### config.mk
export PLATFORM = ihp-sg13g2
export DESIGN_NAME = bcd_sub_serial
export DESIGN_NICKNAME = d
export VERILOG_FILES = /design/src/rtl/bcd_pkg.sv /design/src/rtl/bcd_digit_sub.sv /design/src/rtl/bcd_sub_serial.sv
export SDC_FILE = /design/constraint.sdc
export NUM_CORES = 1
export LEC_CHECK = 0
export BUFFER_PORTS_ARGS = -buffer_cell sg13g2_buf_2
export CORE_AREA = 20 20 157 160
export CTS_CLUSTER_DIAMETER = 80
export DETAILED_ROUTE_END_ITERATION = 6
export DIE_AREA = 0 0 177 180
export PLACE_DENSITY = 0.59
export REMOVE_ABC_BUFFERS = 1
export SLEW_MARGIN = 20
export SYNTH_ARGS = -nofsm -noshare
export SYNTH_HDL_FRONTEND = slang
export SYNTH_SLANG_ARGS = --single-unit
### constraint.sdc
create_clock -name clk -period 1.3 [get_ports clk]
set_input_delay 0.065 -clock clk [delete_from_list [all_inputs] [get_ports clk]]
set_output_delay 0.065 -clock clk [all_outputs]
set_load 0.005 [all_outputs]
### src/rtl/bcd_pkg.sv
// Shared definitions for the serial BCD subtractor.
//   BCD_NDIG     default number of BCD digits per operand
//   bcd_digit_t  one packed BCD digit (4 bits)
//   bcd_state_t  control FSM states: IDLE (accepting), CALC (one digit
//                per cycle, LSD first), DONE (result presented)
package bcd_pkg;

    localparam int BCD_NDIG = 4;

    typedef logic [3:0] bcd_digit_t;

    typedef enum logic [1:0] {
        IDLE = 2'd0,
        CALC = 2'd1,
        DONE = 2'd2
    } bcd_state_t;

endpackage

### src/rtl/bcd_digit_sub.sv
// Single-digit BCD subtractor with borrow (purely combinational).
//   a_d   minuend digit
//   b_d   subtrahend digit
//   bin   borrow into this digit
//   d     difference digit (t + 10 when the raw difference is negative)
//   bout  borrow out of this digit
module bcd_digit_sub
    import bcd_pkg::*;
(
    input  bcd_digit_t a_d,
    input  bcd_digit_t b_d,
    input  logic       bin,
    output bcd_digit_t d,
    output logic       bout
);

    // Five signed bits cover every case, including non-BCD digits
    // (range -16..15), so nothing wraps before the correction.
    logic signed [4:0] t;
    logic signed [4:0] t_adj;

    always_comb begin
        t     = $signed({1'b0, a_d}) - $signed({1'b0, b_d}) - $signed({4'b0000, bin});
        t_adj = t + 5'sd10;
        if (t < 0) begin
            d    = t_adj[3:0];
            bout = 1'b1;
        end else begin
            d    = t[3:0];
            bout = 1'b0;
        end
    end

endmodule

### src/rtl/bcd_sub_serial.sv
// Digit-serial packed-BCD subtractor: diff = (a - b - bin) mod 10^NDIG.
// One digit is processed per clock, least significant first, so a result
// appears NDIG cycles after the request is accepted.
//   clk, rst             clock, synchronous active-high reset
//   in_valid / in_ready  request handshake (ready only in IDLE)
//   a, b, bin            minuend, subtrahend, borrow-in (captured on accept)
//   out_valid/out_ready  result handshake (valid only in DONE)
//   diff, bout, err      registered result; err flags a non-BCD operand digit
//                        and forces diff and bout to zero
module bcd_sub_serial
    import bcd_pkg::*;
#(
    parameter int NDIG = BCD_NDIG
)
(
    input  logic              clk,
    input  logic              rst,
    input  logic              in_valid,
    output logic              in_ready,
    input  logic [4*NDIG-1:0] a,
    input  logic [4*NDIG-1:0] b,
    input  logic              bin,
    output logic              out_valid,
    input  logic              out_ready,
    output logic [4*NDIG-1:0] diff,
    output logic              bout,
    output logic              err
);

    localparam int W  = 4 * NDIG;
    localparam int IW = (NDIG > 1) ? $clog2(NDIG) : 1;

    function automatic logic has_bad_digit(input logic [W-1:0] x);
        for (int i = 0; i < NDIG; i++) begin
            if (x[4*i +: 4] > 4'd9) return 1'b1;
        end
        return 1'b0;
    endfunction

    bcd_state_t     state;
    logic [IW-1:0]  idx;
    logic           borrow;
    logic [W-1:0]   a_sh;
    logic [W-1:0]   b_sh;
    logic [W-1:0]   work;
    logic           err_cap;

    bcd_digit_t     d_dig;
    logic           b_dig;
    logic [W-1:0]   next_work;

    // Operands shift right each CALC cycle so the current digit is always
    // in the low nibble; each result digit enters at the top of work and
    // after NDIG shifts the LSD has reached bit 0.
    bcd_digit_sub u_digit (
        .a_d  (a_sh[3:0]),
        .b_d  (b_sh[3:0]),
        .bin  (borrow),
        .d    (d_dig),
        .bout (b_dig)
    );

    always_comb begin
        next_work = (work >> 4) | (W'(d_dig) << (W - 4));
    end

    always_ff @(posedge clk) begin
        if (rst) begin
            state     <= IDLE;
            in_ready  <= 1'b1;
            out_valid <= 1'b0;
            diff      <= '0;
            bout      <= 1'b0;
            err       <= 1'b0;
            idx       <= '0;
            borrow    <= 1'b0;
        end else begin
            case (state)
                IDLE: begin
                    if (in_valid) begin
                        a_sh     <= a;
                        b_sh     <= b;
                        borrow   <= bin;
                        err_cap  <= has_bad_digit(a) | has_bad_digit(b);
                        idx      <= '0;
                        in_ready <= 1'b0;
                        state    <= CALC;
                    end
                end
                CALC: begin
                    a_sh   <= a_sh >> 4;
                    b_sh   <= b_sh >> 4;
                    borrow <= b_dig;
                    work   <= next_work;
                    idx    <= idx + 1'b1;
                    if (idx == IW'(NDIG - 1)) begin
                        state     <= DONE;
                        out_valid <= 1'b1;
                        diff      <= err_cap ? '0 : next_work;
                        bout      <= err_cap ? 1'b0 : b_dig;
                        err       <= err_cap;
                    end
                end
                DONE: begin
                    // in_ready stays low through the consume cycle; it rises
                    // together with the return to IDLE.
                    if (out_ready) begin
                        out_valid <= 1'b0;
                        in_ready  <= 1'b1;
                        state     <= IDLE;
                    end
                end
                default: begin
                    state     <= IDLE;
                    in_ready  <= 1'b1;
                    out_valid <= 1'b0;
                end
            endcase
        end
    end

endmodule

== Word level (Yosys, flattened, before mapping) ==
Cells that the tools add are included.

* Bits in registers: 74
* Bits of input ports: 37
* Output and inout port bits: 20
* Word-level logic and storage cells: 138

* Add/sub/neg operators: 4
* Order comparisons: 9
* Equal/unequal tests: 6
* Muxes and demuxes: 92
* Bitwise operators: 5
* Reductions and logical operators: 10

{| class="wikitable"
|+ Operators by type and width
! operator !! number
|-
| 1-bit 2-to-1 mux || 77
|-
| 16-bit one-hot mux with 2 select lines || 2
|-
| 16-bit 2-to-1 mux || 3
|-
| 4-bit > comparator (second input constant) || 8
|-
| 12-bit by 16-bit bitwise OR with 16-bit output || 1
|-
| 3-bit AND reduction || 5
|-
| 2-bit 2-to-1 mux || 4
|-
| 2-bit != test (second input constant) || 3
|-
| 1-bit one-hot mux with 3 select lines || 2
|-
| 2-bit one-hot mux with 3 select lines || 1
|-
| 2-bit AND reduction || 3
|-
| 5-bit by 1-bit < comparator with 1-bit output (second input constant) || 1
|-
| 4-bit by 4-bit subtractor with 5-bit output || 1
|-
| 5-bit by 2-bit subtractor with 5-bit output || 1
|-
| 4-bit adder (second input constant) || 1
|-
| 2-bit == test (second input constant) || 2
|-
| 4-bit 2-to-1 mux || 1
|-
| 2-bit one-hot mux with 2 select lines || 1
|-
| 1-bit NOT || 3
|-
| 2-bit by 1-bit adder with 2-bit output (second input constant) || 1
|-
| 2-bit by 1-bit == test with 1-bit output (second input constant) || 1
|-
| 2-bit logical NOT || 1
|-
| 1-bit one-hot mux with 2 select lines || 1
|-
| 2-bit nonzero test || 1
|-
| 1-bit bitwise OR || 1
|}

== Logic depth before layout (Yosys ltp) ==
* Depth after elaboration: 25
* Gate-level depth with buffers: 8
* Mapped depth without buffers: 7

== Cells and area by module ==
Synthesis repeated with hierarchy kept, for this count alone.

* Cells, all modules: 377
* Area total of the unflattened synthesis: 6285.1 µm²

{| class="wikitable"
|+ Modules (own cells, without submodules)
! module !! times used !! cells an instance !! area each (µm²) !! seq. area each (µm²)
|-
| bcd_sub_serial || 1 || 330 || 5771.6 || 3429.2
|-
| bcd_digit_sub || 1 || 47 || 513.5 || 0.0
|}

== Worst setup path before layout ==
OpenSTA, ideal clock, no wires.

* Path kind: register -> register
* Start: register b_sh[0]
* End: register work[14]
* Setup time: 122 ps
* Data arrival time: 1048 ps
* Data required time: 1178 ps
* Slack: 130 ps
* Cell stages (with the launch flop): 9
* Path buffers: 1
* Clock period less this slack: 1170 ps
* Cell sequence: dfrbpq_1 -> nand2b_2 -> a21oi_2 -> buf_8 -> nor3_2 -> or4_1 -> a221oi_1 -> a21oi_1 -> mux2_1

* Cells in the longest elaborated chain, start to end: 5
* Elaborated cells on any way between the ends: 6
* Those cells by class: add/sub: 3; order compare: 1; mux: 1; bitwise: 1

{| class="wikitable"
|+ RTL lines
! what !! line !! source
|-
| from (decl) || bcd_sub_serial.sv:44 || <nowiki>logic [W-1:0] b_sh;</nowiki>
|-
| from (signal assigned) || bcd_sub_serial.sv:92 || <nowiki>b_sh <= b_sh >> 4;</nowiki>
|-
| 4-bit by 4-bit subtractor with 5-bit output (*) || bcd_digit_sub.sv:23 || <nowiki>t = $signed({1'b0, a_d}) - $signed({1'b0, b_d}) - $signed({4'b0000, bin});</nowiki>
|-
| 5-bit by 2-bit subtractor with 5-bit output (*) || bcd_digit_sub.sv:23 ||
|-
| 4-bit adder or 5-bit by 1-bit < comparator with 1-bit output (tied branches) || bcd_digit_sub.sv:24, bcd_digit_sub.sv:25 ||
|-
| 4-bit 2-to-1 mux (*) || bcd_digit_sub.sv:25 || <nowiki>if (t < 0) begin</nowiki>
|-
| 12-bit by 16-bit bitwise OR with 16-bit output (*) || bcd_sub_serial.sv:64 || <nowiki>next_work = (work >> 4) | (W'(d_dig) << (W - 4));</nowiki>
|-
| to (signal assigned) || bcd_sub_serial.sv:94 || <nowiki>work <= next_work;</nowiki>
|-
| to (decl) || bcd_sub_serial.sv:45 || <nowiki>logic [W-1:0] work;</nowiki>
|}

Every way passes the cells marked *; elsewhere a longest branch is shown, timed or not.
A chain may end at the register's enable or synchronous reset.

== Final worst setup path ==
* Start: register b_sh[0]
* End: register diff[15]

* Cells in the longest elaborated chain, start to end: 6
* Elaborated cells on any way between the ends: 7
* Those cells by class: add/sub: 3; order compare: 1; mux: 2; bitwise: 1

{| class="wikitable"
|+ RTL lines
! what !! line !! source
|-
| 4-bit by 4-bit subtractor with 5-bit output (*) || bcd_digit_sub.sv:23 ||
|-
| 5-bit by 2-bit subtractor with 5-bit output (*) || bcd_digit_sub.sv:23 ||
|-
| 4-bit adder or 5-bit by 1-bit < comparator with 1-bit output (tied branches) || bcd_digit_sub.sv:24, bcd_digit_sub.sv:25 ||
|-
| 4-bit 2-to-1 mux (*) || bcd_digit_sub.sv:25 ||
|-
| 12-bit by 16-bit bitwise OR with 16-bit output (*) || bcd_sub_serial.sv:64 ||
|-
| 16-bit 2-to-1 mux (*) || bcd_sub_serial.sv:99 || <nowiki>diff <= err_cap ? '0 : next_work;</nowiki>
|-
| to (signal assigned) || bcd_sub_serial.sv:99 ||
|-
| to (decl) || bcd_sub_serial.sv:25 || <nowiki>output logic [4*NDIG-1:0] diff,</nowiki>
|}

Marks and branches as above.

==> results.md <==
- Cell taking the most area after synthesis: dfrbpq_1
- Setup ws final: 9.56 ps
- Tapcells: 0
- Initial antenna violation count: 0
- Failing checks: max-fanout violations
- TritonCTS buffer count: 17
- Root Buffer: buf_4
- Routed Antenna Nets: 0
- Pwr dens: 688 mW/mm^2
- WS Path Type: flop to flop
- Clk Latency, worst-skew pair: 330 ps
- Largest net degree at the start of global routing: 17
- Worst vdd ir: 4870 uV
- H-Tree Depth: 4
- Tmin final: 1290 ps
- Filler Cell Count: 1131
- Gr usage total: 0.0544
- Max-fanout violation count: 1
- Die Y: 180 um
- CTS tree: done
- Share of cells above drive strength 1: 0.163
- Ys flop type: dfrbpq_1
- Cells after synthesis: 389
- Starting Density: 0.345
- Worst hold path class: input port to flop
- Mux share of post-synthesis cell area: 0.0426
- Area contributors post-synth: dfrbpq_1, a21oi_1, nor2_1
- DR vias/cell: 5.23
- Non-filler instance count after layout: 601
- Yosys top cell area share: 0.534
- Placed insts: 538
- Core Area: 0.0186 sq mm
- Synth warnings: 1
- Seq/Total Area, Yosys: 0.534
- RSZ-0062 raised after global routing: true
- IO Port Bufs: 56
- Simple-gate portion of the synthesized area: 0.202
- Fmax: 775 MHz
- Max-slew violations: 0
- DP Worst Slack: -4.30 ps
- Seq cells post-synth: 70
- Final hold slack: 11.6 ps
- Final net count: 630
- XOR/XNOR Fraction of Synth Area: 0.00903
- Area growth syn-to-layout: 34.8%
- Vias in the first global route: 3343
- Setup TNS: 0 ps
- Static Leak: 670 nW
- Gr ovfl total: 0
- Worst setup EP type: flop
- Worst-margin pin slew: 236 ps
- Initial DRC count: 158
- Final Cell Area: 0.00866 sq mm
- TritonCTS Sinks: 70
- Main combinational cell family by area after synthesis: simple AND/OR/NAND/NOR gates
- ANT cells: 0
- Post-synth cell types: 33
- MaxCap Viol Count: 0
- Drt first pass iters: 4
- Vias: 3144
- Required time of the critical path: 1500 ps
- Status: complete, but fails checks
- Worst-path fanout max: 8
- Wire per inst: 20.8 um
- Worst Setup Start Kind: flop
- Area of the die: 0.0319 sq mm
- Final period util: 0.993
- Relative slew slack: 0.906
- Post-Syn Area per Cell: 16.5 sq um
- Synthesized cell area: 0.00643 sq mm
- DRC viols: 0
- Final wirelength: 12.5 mm
- Placed Area: 0.00766 sq mm
- Final hold violations: 0
- Final setup vio count: 0
- Compound-Gate Fraction of Synth Area: 0.166
- Longest Clk Path Bufs: 2
- Die W: 177 um
- # rows: 36
- Reg clk slew, reported paths: 30 ps
- Dpl hpwl: 9.69 mm
- Worst Skew: 4.06 ps
- Gpl congestion: 0.528
- Ports: 57
- Global-route wire length before repair: 20.2 mm
- Arrival time at the worst endpoint: 1490 ps
registers in the layout, indices dropped and copies added, names as in the netlist, 2 cells and up:
name   cells
idx        2
diff      16
b_sh      16
state      2
work      12
a_sh      16
layout make-up:
type / count / area, sq um / area share
flip-flops and latches: 70 / 3430 / 0.396
multi-input cells: 279 / 2700 / 0.312
repair buffers: 140 / 1500 / 0.173
tie cells: 70 / 508 / 0.0586
clock buffers: 17 / 392 / 0.0452
inverters: 15 / 81.6 / 0.00942
clock inverters: 10 / 54.4 / 0.00628
cell families (layout without fill, tap and decap cells):
kind of cell           Yosys count  count (layout)
AO/OA/AOI/OAI                  112             112
XOR/XNOR                         4               4
buffers and inverters           39             182
flip-flops                      70              70
multiplexers                    15              15
other                            1              70
AND/OR/NAND/NOR                148             148
layout by cell type (no fill, tap or decap), drive strengths merged, types with 15 or more instances in the layout:
master / n
inv: 25
dfrbpq: 70
buf: 127
a21oi: 66
mux2: 15
tiehi: 70
dlygate4sd3: 30
nand2: 24
nand3: 26
and2: 15
o21ai: 34
nor2: 47
critical path, stage by stage (launching register included):
cell and delay [ps]:
dfrbpq_1 180, nand2b_2 120, a21oi_2 170, buf_1 120
a221oi_1 50, nor3_2 120, nor2_1 60, or4_1 230
o21ai_1 110
where the power goes:
part	internal, mW	switching, mW
clock	0.950	0.634
sequential	3.34	0.149
combinational	0.456	0.429
routing by layer:
layer	vias up	wire length, um	global-route usage
Metal5	-	41	0
Metal1	1752	-	-
Metal2	1345	6720	0.134
Metal3	43	5540	0.0886
Metal4	4	195	0
timing repair:
action | 4_1_cts | 5_1_grt
gates resized for setup | 0 | 4
endpoints found under the hold margin | 31 | 0
setup buffers | 2 | 4
pin swaps | 1 | 4
setup endpoints to repair | 2 | 10
hold buffers | 30 | 0
synth_stat cells, types with 4 or more instances:
master	n
a22oi_1	5
nand2b_1	6
and2_1	15
nand3_1	26
nor2b_1	4
xnor2_1	4
nand2_1	24
a221oi_1	4
a21oi_1	65
nor3_1	4
inv_1	15
o21ai_1	34
nor2_1	47
buf_1	19
nand3b_1	4
mux2_1	14
dfrbpq_1	70
worst paths after layout:
path         cells past startpoint  startpoint  slack, ps       end
max                              8     b_sh[0]         10  diff[15]
min                              3        b[3]         10   b_sh[3]
max reg2reg                      8     b_sh[0]         10  diff[15]
min reg2reg                      2     diff[3]        290   diff[3]
through the flow:
step / power (mW) / utilization
floorplan: 4.02 / -
global placement: 4.28 / 0.412
detailed placement: 4.31 / 0.412
CTS: 5.97 / 0.463
global route: 6.22 / 0.465
finish: 5.96 / 0.465
No activity file was read; power rests on OpenSTA's default activity.
